<file path="config.mk">
export PLATFORM = asap7
export DESIGN_NAME = i2c_byte_master_flat
export DESIGN_NICKNAME = d
export VERILOG_FILES = /design/src/rtl/i2c_byte_master_if.sv /design/src/rtl/i2c_byte_master.sv /design/src/flat_wrapper.sv
export SDC_FILE = /design/constraint.sdc
export NUM_CORES = 1
export LEC_CHECK = 0
export ABC_AREA = 1
export BUFFER_PORTS_ARGS = -buffer_cell BUFx2_ASAP7_75t_R
export CORE_MARGIN = 0.5
export CORE_UTILIZATION = 45
export CORNER = TC
export CTS_BUF_LIST = BUFx8_ASAP7_75t_R
export DETAILED_ROUTE_END_ITERATION = 12
export PLACE_DENSITY = 0.69
export SYNTH_ARGS = -nofsm -noshare
export SYNTH_HDL_FRONTEND = slang
export SYNTH_SLANG_ARGS = --single-unit
</file>
<file path="constraint.sdc">
# times in ps, capacitances in fF
create_clock -name clk -period 300 [get_ports clk]
set_input_delay 30 -clock clk [delete_from_list [all_inputs] [get_ports clk]]
set_output_delay 30 -clock clk [all_outputs]
set_load 2 [all_outputs]
</file>
<file path="src/rtl/i2c_byte_master_if.sv">
// -----------------------------------------------------------------------------
// i2c_byte_master_if
// Bus bundle between the single-byte I2C master sequencer and its environment
// (clock-stretch generator, pad, and the requesting logic).
//
// Signals:
//   data_clk    : data-phase clock from the stretch generator
//   start       : transaction request
//   addr[6:0]   : slave address
//   rw          : 0 = write, 1 = read
//   wdata[7:0]  : write byte
//   sda_in      : SDA line value from the pad
//   sda_oe      : 1 pulls SDA low, 0 releases it
//   scl_not_ena : 1 holds SCL high (no stretching), 0 lets SCL toggle
//   busy        : transaction in progress
//   done        : one-cycle end-of-transaction pulse
//   ack_error   : slave NACKed the address or the write byte
//   rdata[7:0]  : byte received in a read
//
// Modports:
//   master : the sequencer itself
//   slave  : everything driving it (generator, pad, requester)
// -----------------------------------------------------------------------------
interface i2c_byte_master_if;
   logic       data_clk;
   logic       start;
   logic [6:0] addr;
   logic       rw;
   logic [7:0] wdata;
   logic       sda_in;
   logic       sda_oe;
   logic       scl_not_ena;
   logic       busy;
   logic       done;
   logic       ack_error;
   logic [7:0] rdata;

   modport master (
      input  data_clk, start, addr, rw, wdata, sda_in,
      output sda_oe, scl_not_ena, busy, done, ack_error, rdata
   );

   modport slave (
      output data_clk, start, addr, rw, wdata, sda_in,
      input  sda_oe, scl_not_ena, busy, done, ack_error, rdata
   );
endinterface

</file>
<file path="src/rtl/i2c_byte_master.sv">
// -----------------------------------------------------------------------------
// i2c_byte_master
// Single-byte I2C master sequencer. Runs START, 7-bit address + R/W, address
// ACK, one data byte (write or read), ACK/NACK and STOP, stepping on the
// phase edges of data_clk supplied by the clock-stretch generator.
//
// Ports:
//   clk : system clock (shared with the stretch generator)
//   rst : asynchronous active-low reset; releases SDA and SCL at once
//   bus : i2c_byte_master_if.master (request, pad and status signals)
//
// All state changes happen on the rising edge of data_clk (mid SCL-low);
// SDA is sampled on the falling edge of data_clk (mid SCL-high).
// -----------------------------------------------------------------------------
module i2c_byte_master (
   input  logic              clk,
   input  logic              rst,
   i2c_byte_master_if.master bus
);

   typedef enum logic [3:0] {
      ST_IDLE  = 4'd0,
      ST_START = 4'd1,
      ST_ADDR  = 4'd2,
      ST_ACK_A = 4'd3,
      ST_WR    = 4'd4,
      ST_ACK_W = 4'd5,
      ST_RD    = 4'd6,
      ST_MNACK = 4'd7,
      ST_STOP  = 4'd8
   } state_t;

   state_t     state_r,     state_nxt_s;
   logic       dc_q_r;
   logic       rise_s;
   logic       fall_s;
   logic [7:0] shreg_r,     shreg_nxt_s;
   logic [2:0] bcnt_r,      bcnt_nxt_s;
   logic [7:0] wdata_r,     wdata_nxt_s;
   logic       rw_r,        rw_nxt_s;
   logic       pending_r,   pending_nxt_s;
   logic       sda_oe_r,    sda_oe_nxt_s;
   logic       scl_ne_r,    scl_ne_nxt_s;
   logic       busy_r,      busy_nxt_s;
   logic       done_r,      done_nxt_s;
   logic       ack_error_r, ack_error_nxt_s;
   logic [7:0] rdata_r,     rdata_nxt_s;

   // rise = mid SCL-low (SDA may change), fall = mid SCL-high (sample SDA)
   assign rise_s = bus.data_clk & ~dc_q_r;
   assign fall_s = ~bus.data_clk & dc_q_r;

   // Delayed copy of data_clk for phase-edge detection
   always_ff @(posedge clk or negedge rst) begin
      if (!rst) begin
         dc_q_r <= 1'b0;
      end else begin
         dc_q_r <= bus.data_clk;
      end
   end

   // State and datapath registers; every output comes straight from here
   always_ff @(posedge clk or negedge rst) begin
      if (!rst) begin
         state_r     <= ST_IDLE;
         shreg_r     <= 8'h00;
         bcnt_r      <= 3'd0;
         wdata_r     <= 8'h00;
         rw_r        <= 1'b0;
         pending_r   <= 1'b0;
         sda_oe_r    <= 1'b0;
         scl_ne_r    <= 1'b1;
         busy_r      <= 1'b0;
         done_r      <= 1'b0;
         ack_error_r <= 1'b0;
         rdata_r     <= 8'h00;
      end else begin
         state_r     <= state_nxt_s;
         shreg_r     <= shreg_nxt_s;
         bcnt_r      <= bcnt_nxt_s;
         wdata_r     <= wdata_nxt_s;
         rw_r        <= rw_nxt_s;
         pending_r   <= pending_nxt_s;
         sda_oe_r    <= sda_oe_nxt_s;
         scl_ne_r    <= scl_ne_nxt_s;
         busy_r      <= busy_nxt_s;
         done_r      <= done_nxt_s;
         ack_error_r <= ack_error_nxt_s;
         rdata_r     <= rdata_nxt_s;
      end
   end

   // Next-state and next-output logic
   always_comb begin
      state_nxt_s     = state_r;
      shreg_nxt_s     = shreg_r;
      bcnt_nxt_s      = bcnt_r;
      wdata_nxt_s     = wdata_r;
      rw_nxt_s        = rw_r;
      pending_nxt_s   = pending_r;
      sda_oe_nxt_s    = sda_oe_r;
      scl_ne_nxt_s    = scl_ne_r;
      busy_nxt_s      = busy_r;
      done_nxt_s      = 1'b0;
      ack_error_nxt_s = ack_error_r;
      rdata_nxt_s     = rdata_r;

      if (rise_s) begin
         case (state_r)
            ST_IDLE: begin
               if (pending_r) begin
                  // SDA falls while SCL is still held high: START condition
                  state_nxt_s   = ST_START;
                  sda_oe_nxt_s  = 1'b1;
                  pending_nxt_s = 1'b0;
               end else begin
                  state_nxt_s = ST_IDLE;
               end
            end
            ST_START: begin
               state_nxt_s  = ST_ADDR;
               scl_ne_nxt_s = 1'b0;
               bcnt_nxt_s   = 3'd7;
               sda_oe_nxt_s = ~shreg_r[7];
            end
            ST_ADDR, ST_WR: begin
               if (bcnt_r == 3'd0) begin
                  state_nxt_s  = (state_r == ST_ADDR) ? ST_ACK_A : ST_ACK_W;
                  sda_oe_nxt_s = 1'b0;
               end else begin
                  // shreg[7] is the bit on the wire; [6] is the one to send next
                  shreg_nxt_s  = {shreg_r[6:0], 1'b0};
                  bcnt_nxt_s   = bcnt_r - 3'd1;
                  sda_oe_nxt_s = ~shreg_r[6];
               end
            end
            ST_ACK_A: begin
               if (ack_error_r) begin
                  state_nxt_s  = ST_STOP;
                  sda_oe_nxt_s = 1'b1;
                  scl_ne_nxt_s = 1'b1;
               end else if (rw_r) begin
                  state_nxt_s  = ST_RD;
                  sda_oe_nxt_s = 1'b0;
                  bcnt_nxt_s   = 3'd7;
               end else begin
                  state_nxt_s  = ST_WR;
                  shreg_nxt_s  = wdata_r;
                  sda_oe_nxt_s = ~wdata_r[7];
                  bcnt_nxt_s   = 3'd7;
               end
            end
            ST_RD: begin
               if (bcnt_r == 3'd0) begin
                  // single-byte read ends with a master NACK (SDA released)
                  state_nxt_s  = ST_MNACK;
                  sda_oe_nxt_s = 1'b0;
               end else begin
                  bcnt_nxt_s = bcnt_r - 3'd1;
               end
            end
            ST_ACK_W, ST_MNACK: begin
               // hold SDA low and let SCL return high ahead of the STOP edge
               state_nxt_s  = ST_STOP;
               sda_oe_nxt_s = 1'b1;
               scl_ne_nxt_s = 1'b1;
            end
            ST_STOP: begin
               // SDA rises with SCL high: STOP condition
               state_nxt_s  = ST_IDLE;
               sda_oe_nxt_s = 1'b0;
               busy_nxt_s   = 1'b0;
               done_nxt_s   = 1'b1;
            end
            default: begin
               state_nxt_s   = ST_IDLE;
               sda_oe_nxt_s  = 1'b0;
               scl_ne_nxt_s  = 1'b1;
               busy_nxt_s    = 1'b0;
               pending_nxt_s = 1'b0;
            end
         endcase
      end else if (fall_s) begin
         case (state_r)
            ST_ACK_A, ST_ACK_W: begin
               if (bus.sda_in) begin
                  ack_error_nxt_s = 1'b1;
               end else begin
                  ack_error_nxt_s = ack_error_r;
               end
            end
            ST_RD: begin
               rdata_nxt_s = {rdata_r[6:0], bus.sda_in};
            end
            default: begin
               rdata_nxt_s = rdata_r;
            end
         endcase
      end else begin
         state_nxt_s = state_r;
      end

      // Requests are only taken while idle with nothing pending; fields stay
      // frozen for the rest of the transaction.
      if ((state_r == ST_IDLE) && !pending_r && bus.start) begin
         shreg_nxt_s     = {bus.addr, bus.rw};
         rw_nxt_s        = bus.rw;
         wdata_nxt_s     = bus.wdata;
         busy_nxt_s      = 1'b1;
         ack_error_nxt_s = 1'b0;
         pending_nxt_s   = 1'b1;
      end else begin
         wdata_nxt_s = wdata_r;
      end
   end

   assign bus.sda_oe      = sda_oe_r;
   assign bus.scl_not_ena = scl_ne_r;
   assign bus.busy        = busy_r;
   assign bus.done        = done_r;
   assign bus.ack_error   = ack_error_r;
   assign bus.rdata       = rdata_r;

endmodule

</file>
<file path="src/flat_wrapper.sv">
// flat-port wrapper written by rule: the top's interface ports become plain ports
module i2c_byte_master_flat 
  (clk, rst, bus_data_clk, bus_start, bus_addr, bus_rw, bus_wdata, bus_sda_in, bus_sda_oe, bus_scl_not_ena, bus_busy, bus_done, bus_ack_error, bus_rdata);
  i2c_byte_master_if bus_i ();
  input  logic clk;
  input  logic rst;
  input wire logic [$bits(bus_i.data_clk)-1:0] bus_data_clk;
  input wire logic [$bits(bus_i.start)-1:0] bus_start;
  input wire logic [$bits(bus_i.addr)-1:0] bus_addr;
  input wire logic [$bits(bus_i.rw)-1:0] bus_rw;
  input wire logic [$bits(bus_i.wdata)-1:0] bus_wdata;
  input wire logic [$bits(bus_i.sda_in)-1:0] bus_sda_in;
  output wire logic [$bits(bus_i.sda_oe)-1:0] bus_sda_oe;
  output wire logic [$bits(bus_i.scl_not_ena)-1:0] bus_scl_not_ena;
  output wire logic [$bits(bus_i.busy)-1:0] bus_busy;
  output wire logic [$bits(bus_i.done)-1:0] bus_done;
  output wire logic [$bits(bus_i.ack_error)-1:0] bus_ack_error;
  output wire logic [$bits(bus_i.rdata)-1:0] bus_rdata;
  assign bus_i.data_clk = bus_data_clk;
  assign bus_i.start = bus_start;
  assign bus_i.addr = bus_addr;
  assign bus_i.rw = bus_rw;
  assign bus_i.wdata = bus_wdata;
  assign bus_i.sda_in = bus_sda_in;
  assign bus_sda_oe = bus_i.sda_oe;
  assign bus_scl_not_ena = bus_i.scl_not_ena;
  assign bus_busy = bus_i.busy;
  assign bus_done = bus_i.done;
  assign bus_ack_error = bus_i.ack_error;
  assign bus_rdata = bus_i.rdata;
  i2c_byte_master u_core (.clk(clk), .rst(rst), .bus(bus_i));
endmodule
</file>
==> impl_metrics.yaml, run 1 <==
final_layout:
  layoutNonFillerInstCount: 435
  layout_commonest_cell: "NAND2x1"
  final_cell_mix: "NAND2x1 (62), NOR2x1 (48), BUFx2 (40)"
  drive_above_1_share_pct: 23.2
  area_delta_synth_final_pct: 23.8
  n_antenna_cell: 0
  fin_nets: 391
routing:
  wl_m4_um: 54
  num_vias: 2494
  drt_iter0_markers: 58
  wire_per_inst_um: 1.38
  first_pass_iters: 2
  ant_nets: 0
  vias_per_cell: 5.73
  m2_length_um: 246
  wl_m3_um: 289
  drc_errors: 0
  routed_wl_um: 602
clock_tree:
  cts_buffer_depth: 2
  clk_pin_slew_ps: 16
  cts_htree_levels: 2
  clockRootBuffer: "BUFx8"
  worstSkewPairLatency_ps: 49
  cts_sinks: 39
  cts_tree: "done"
  numCtsBuffers: 5
pwr:
  p_sw_share_pct: 42.5
  p_leak_nw: 31.8
  power.internal_mw: 0.474
  p_clk_share_pct: 14.4
  ir_worst_vdd_uv: 4140
  combPwrFrac_pct: 51.4
  p_per_area_nw_per_um2: 18800
  switching_power_mw: 0.350
  power_frac_seq_pct: 34.2
timing:
  fmax_mhz: 3500
  clock_skew_ps: 2.54
  final-setup-viol-count: 0
  tns_ps: 0
  hold_viol: 0
  relSlewSlack_pct: 45.6
  worstMarginPinSlew_ps: 174
  fin_crit_sh_pct: 95.1
  timing.final.max_slew_violations: 0
  hold_ws_ps: 2.59
  final.min_clock_period_ps: 285
worst_setup_path:
  worstPathRequired_ps: 331
  critPathKind: "register to register"
  crit_fanout: 9
  r2r-start: "u_core.state_r[3]"
  worstReg2RegEnd: "u_core.shreg_r[4]"
  cp.arrival_ps: 316
  rrSetupSlack_ps: 15
  start_kind: "register"
  ff2ff_path_depth: 9
  crit_path_end_kind: "register"
synth:
  ys_warn_count: 1
  synthCells: 276
  ys_types: 23
  avgSynthCellArea_um2: 0.128
  ys_ff_latch: 39
  ys_seq_area_share_pct: 41.7
  synth_area_um2: 35.5
worst_hold_path:
  min_path_type: "primary input to register"
  hold_end: "u_core.wdata_r[0]"
  hold_path_depth: 2
  worstHoldStart: "bus_wdata[0]"
floorplanning:
  die_w_um: 9.88
  die_area_um2: 97.5
  start_util_pct: 46.6
  placeableCoreArea_um2: 76.0
  ios: 34
  die_y_um: 9.88
  rows: 32
place:
  gp_congestion: 0.519
  io_buffers: 33
  placed_cells: 414
  hpwl_um: 455
status:
  status: "finished, final reports clean"
global_routing:
  gr-total-overflow: 0
  grt_pass1_vias: 2318
  track_usage_pct: 8.09
  grt_max_degree: 40
  grt_pass1_wl_um: 1020
flow_run:
  drv_cap: 0
[cell type report]
type                    instances  area [um^2]
clock buffers                   5        0.875
well taps                      64         1.87
repair buffers                 57         4.58
inverters                      38         1.76
tie cells                      39         1.71
multi-input cells             190         18.1
clock inverters                 3        0.233
flip-flops and latches         39         14.8
fillers                       459         32.1
[sequential cells by signal, indices dropped and copies added (netlist names), 3 cells and up]
register / cells
u_core.bcnt_r: 3
u_core.shreg_r: 8
u_core.state_r: 4
u_core.bus.rdata: 8
u_core.wdata_r: 8
[cell families (layout without fill, tap and decap cells)]
kind of cell	count (synthesis)	count (layout)	share of synthesized area, %
AO/OA/AOI/OAI	59	59	17.3
XOR/XNOR	1	1	0.452
buffers and inverters	46	103	7.15
flip-flops	39	39	41.7
other	1	39	0.123
AND/OR/NAND/NOR	130	130	33.3
[cell usage after synthesis, drive strengths merged]
cell type / instances / area, um^2
BUF: 8 / 0.773
AO21: 25 / 2.19
OA21: 4 / 0.408
AOI21: 8 / 0.933
NOR2: 50 / 4.49
DFFASRHQN: 39 / 14.8
NAND2: 64 / 5.72
OR2: 2 / 0.175
INV: 38 / 1.76
NAND3: 1 / 0.292
TIEHI: 1 / 0.0437
OAI22: 1 / 0.146
OAI21: 19 / 2.22
OR3: 3 / 0.262
AND3: 4 / 0.350
XNOR2: 1 / 0.160
OA211: 2 / 0.233
AND2: 6 / 0.525
[per-layer routing]
layer  share of wire [%]  track usage (%)
M6                     0                0
M4                   9.0             2.11
M7                     0                0
M5                   1.8             2.20
M3                    48             15.0
M2                    41             20.5
[worst max-delay path, stage by stage, from the launching register on]
cell and delay (ps):
DFFASRHQNx1 66, BUFx3 27, NAND2x2 21, NOR2x2 26, NAND3x2 27, BUFx3 40
OAI21x1 18, NAND2x1 17, NAND2x1 12, NAND2x1 11
[stage by stage]
| step | power, mW | worst slack [ps] | utilization, % | area (um^2) |
|---|---|---|---|---|
| 2_1_floorplan | 0.626 | -6.70 | - | 37.1 |
| 3_3_place_gp | 0.686 | 0.158 | 54.7 | 41.6 |
| 3_5_place_dp | 0.691 | -9.01 | 54.7 | 41.6 |
| 4_1_cts | 0.816 | 2.94 | 56.7 | 43.1 |
| 5_1_grt | 0.856 | -0.260 | 57.7 | 43.9 |
| 6_report | 0.823 | 14.6 | 57.7 | 43.9 |
[what timing repair did]
action,CTS,global route
gates resized for setup,0,0
endpoints found under the setup margin,8,9
setup buffers,3,3
cloned,0,0
endpoints found under the hold margin,1,6
pin swaps,0,0
hold buffers,1,6
[power by group through the flow]
stage	combinational [mW]	sequential [mW]	clock (mW)
floorplan	0.345	0.281	0
global placement	0.397	0.289	0
detailed placement	0.401	0.289	0
CTS	0.413	0.283	0.121
global route	0.445	0.286	0.125
finish	0.423	0.282	0.119
[how the worst max path moves through the flow]
| stage | from | endpoint | slack [ps] | cells after the start |
|---|---|---|---|---|
| 5_1_grt | u_core.state_r[3] | u_core.shreg_r[6] | -0.3 | 9 |
| 6_report | u_core.state_r[3] | u_core.shreg_r[4] | 15 | 9 |
| 4_1_cts | u_core.state_r[2] | u_core.shreg_r[3] | 3 | 7 |
| 3_3_place_gp | u_core.state_r[3] | u_core.shreg_r[0] | 0.2 | 7 |
| 2_1_floorplan | u_core.state_r[3] | u_core.shreg_r[0] | -7 | 7 |
| 3_5_place_dp | u_core.state_r[3] | u_core.shreg_r[4] | -9 | 7 |
(Power assumes the default switching activity.)
==> run 2: changes to the inputs <==
--- a/config.mk
+++ b/config.mk
@@ -8,11 +8,10 @@
 export ABC_AREA = 1
 export BUFFER_PORTS_ARGS = -buffer_cell BUFx2_ASAP7_75t_R
 export CORE_MARGIN = 0.5
-export CORE_UTILIZATION = 45
+export CORE_UTILIZATION = 30
 export CORNER = TC
 export CTS_BUF_LIST = BUFx8_ASAP7_75t_R
 export DETAILED_ROUTE_END_ITERATION = 12
-export PLACE_DENSITY = 0.69
 export SYNTH_ARGS = -nofsm -noshare
 export SYNTH_HDL_FRONTEND = slang
 export SYNTH_SLANG_ARGS = --single-unit
==> impl_metrics.yaml, run 2 (synthesized netlist as in run 1, its figures left out) <==
pwr:
  power_frac_seq_pct: 34.4
  power_mw: 0.823
  ir_worst_vdd_uv: 4950
  p_leak_nw: 31.6
  power.internal_mw: 0.471
  p_sw_share_pct: 42.7
  combPwrFrac_pct: 51.1
  switching_power_mw: 0.352
  p_clk_share_pct: 14.5
  p_per_area_nw_per_um2: 18700
timing:
  hold_viol: 0
  timing.final.max_slew_violations: 0
  worstMarginPinSlew_ps: 145
  final-setup-viol-count: 0
  clock_skew_ps: 2.94
  fmax_mhz: 3490
  relSlewSlack_pct: 54.7
  setup_slack_ps: 13.8
  final.min_clock_period_ps: 286
  fin_crit_sh_pct: 95.4
  rsz0062_at_grt: "false"
  hold_ws_ps: 1.30
worst_setup_path:
  rrSetupSlack_ps: 14
  critPathKind: "register to register"
  critPathTopFamily: "simple AND/OR/NAND/NOR gates"
  crit_top_cell: "NAND2x1"
  cp.arrival_ps: 317
  cp_num_buf_inv: 1
  path_cells: "NAND2x2, NOR2x2, NAND3x2, BUFx3, OAI21x1, NAND2x1, NAND2x1, NAND2x1"
  r2r-start: "u_core.state_r[2]"
  max_stage_delay_ps: 77
  crit_fanout: 9
  worstPathRequired_ps: 331
  crit_path_end_kind: "register"
  ff2ff_path_depth: 8
  worstReg2RegEnd: "u_core.shreg_r[4]"
  path_depth: 8
  critPathSlowestCell: "DFFASRHQNx1"
  start_kind: "register"
floorplanning:
  die_y_um: 11.9
  start_util_pct: 30.4
  die_area_um2: 141
  placeableCoreArea_um2: 117
  rows: 40
  die_w_um: 11.9
  ios: 34
routing:
  wire_per_inst_um: 1.47
  drc_errors: 0
  ant_nets: 0
  vias_per_cell: 5.49
  num_vias: 2454
  routed_wl_um: 658
  drt_iter0_markers: 47
  first_pass_iters: 2
worst_hold_path:
  min_path_type: "primary input to register"
  worstHoldStart: "bus_wdata[3]"
  hold_end: "u_core.wdata_r[3]"
  hold_path_depth: 2
place:
  gp_congestion: 0.560
  io_buffers: 33
  placed_cells: 432
  dp_slack_ps: -1.16
  hpwl_um: 502
global_routing:
  track_usage_pct: 6.11
  grt_pass1_vias: 2356
  gr-total-overflow: 0
  grt_pass1_wl_um: 1090
  grt_max_degree: 32
clock_tree:
  numCtsBuffers: 5
  worstSkewPairLatency_ps: 49
  cts_tree: "done"
  ctsResizeCount: 0
  cts_sinks: 39
  cts_htree_levels: 2
  clk_pin_slew_ps: 17
  clockRootBuffer: "BUFx8"
  cts_buffer_depth: 2
final_layout:
  fin_nets: 387
  area_delta_synth_final_pct: 24.3
  final_util_pct: 37.8
  drive_above_1_share_pct: 22.3
  nFillCells: 626
  layoutNonFillerInstCount: 447
  layout_commonest_cell: "NAND2x1"
  final_cell_mix: "NAND2x1 (62), NOR2x1 (48), DFFASRHQNx1 (39), TIEHIx1 (39), INVx1 (37)"
  n_antenna_cell: 0
flow_run:
  drv_cap: 0
status:
  status: "finished, final reports clean"
-- run 2: changes by cell type in the layout (fill, tap and decap cells not counted) --
cell   change
INVx5      -1
INVx4      +2
BUFx2      -4
INVx3      -1
-- run 2: layer usage --
metal / share of wire, % / GRT usage (%) / wire, um
M2: 43 / 15.1 / 282
M3: 50 / 12.1 / 327
M4: 5.6 / 1.40 / 37
M5: 1.5 / 1.20 / 10
M6: 0 / 0 / 0
M7: 0 / 0 / 0
-- run 2: worst register-to-register path: stages (launching register included) --
cell and delay [ps]:
DFFASRHQNx1 77, NAND2x2 38, NOR2x2 27, NAND3x2 27, BUFx3 40, OAI21x1 21, NAND2x1 17, NAND2x1 12
NAND2x1 11
-- run 2: power groups by stage --
stage / combinational (mW) / sequential, mW / clock [mW]
after floorplan: 0.345 / 0.281 / 0
after global placement: 0.407 / 0.287 / 0
after detailed placement: 0.410 / 0.287 / 0
after CTS: 0.415 / 0.284 / 0.121
after global routing: 0.444 / 0.288 / 0.125
final: 0.421 / 0.283 / 0.119
-- run 2: cell type report --
| cell class | instances | area (um^2) | share of cell area, % |
|---|---|---|---|
| Clock buffer | 5 | 0.875 | 1.98 |
| Clock inverter | 3 | 0.233 | 0.529 |
| Inverter | 38 | 1.76 | 4.00 |
| Multi-Input combinational cell | 190 | 18.1 | 41.1 |
| Sequential cell | 39 | 14.8 | 33.5 |
| Tap cell | 80 | 2.33 | 5.29 |
| Tie cell | 39 | 1.71 | 3.87 |
| Timing Repair Buffer | 53 | 4.29 | 9.73 |
-- run 2: worst max-delay path by stage --
stage | slack, ps | start | to
CTS | 4 | u_core.state_r[3] | u_core.shreg_r[2]
floorplan | -7 | u_core.state_r[3] | u_core.shreg_r[0]
global route | 0.7 | u_core.state_r[2] | u_core.shreg_r[4]
global placement | 8 | u_core.state_r[3] | u_core.shreg_r[1]
detailed placement | -1 | u_core.state_r[3] | u_core.shreg_r[2]
finish | 14 | u_core.state_r[2] | u_core.shreg_r[4]
-- run 2: what timing repair did --
action	4_1_cts	5_1_grt
hold buffers	1	2
setup endpoints to repair	2	8
setup buffers	1	3
hold endpoints to repair	1	2
-- run 2: metrics by stage --
| step | cell area [um^2] | setup TNS (ps) |
|---|---|---|
| after floorplan | 37.1 | -53.6 |
| after global placement | 42.3 | 0 |
| after detailed placement | 42.3 | -1.16 |
| after CTS | 43.6 | 0 |
| after global routing | 44.1 | 0 |
| final | 44.1 | 0 |
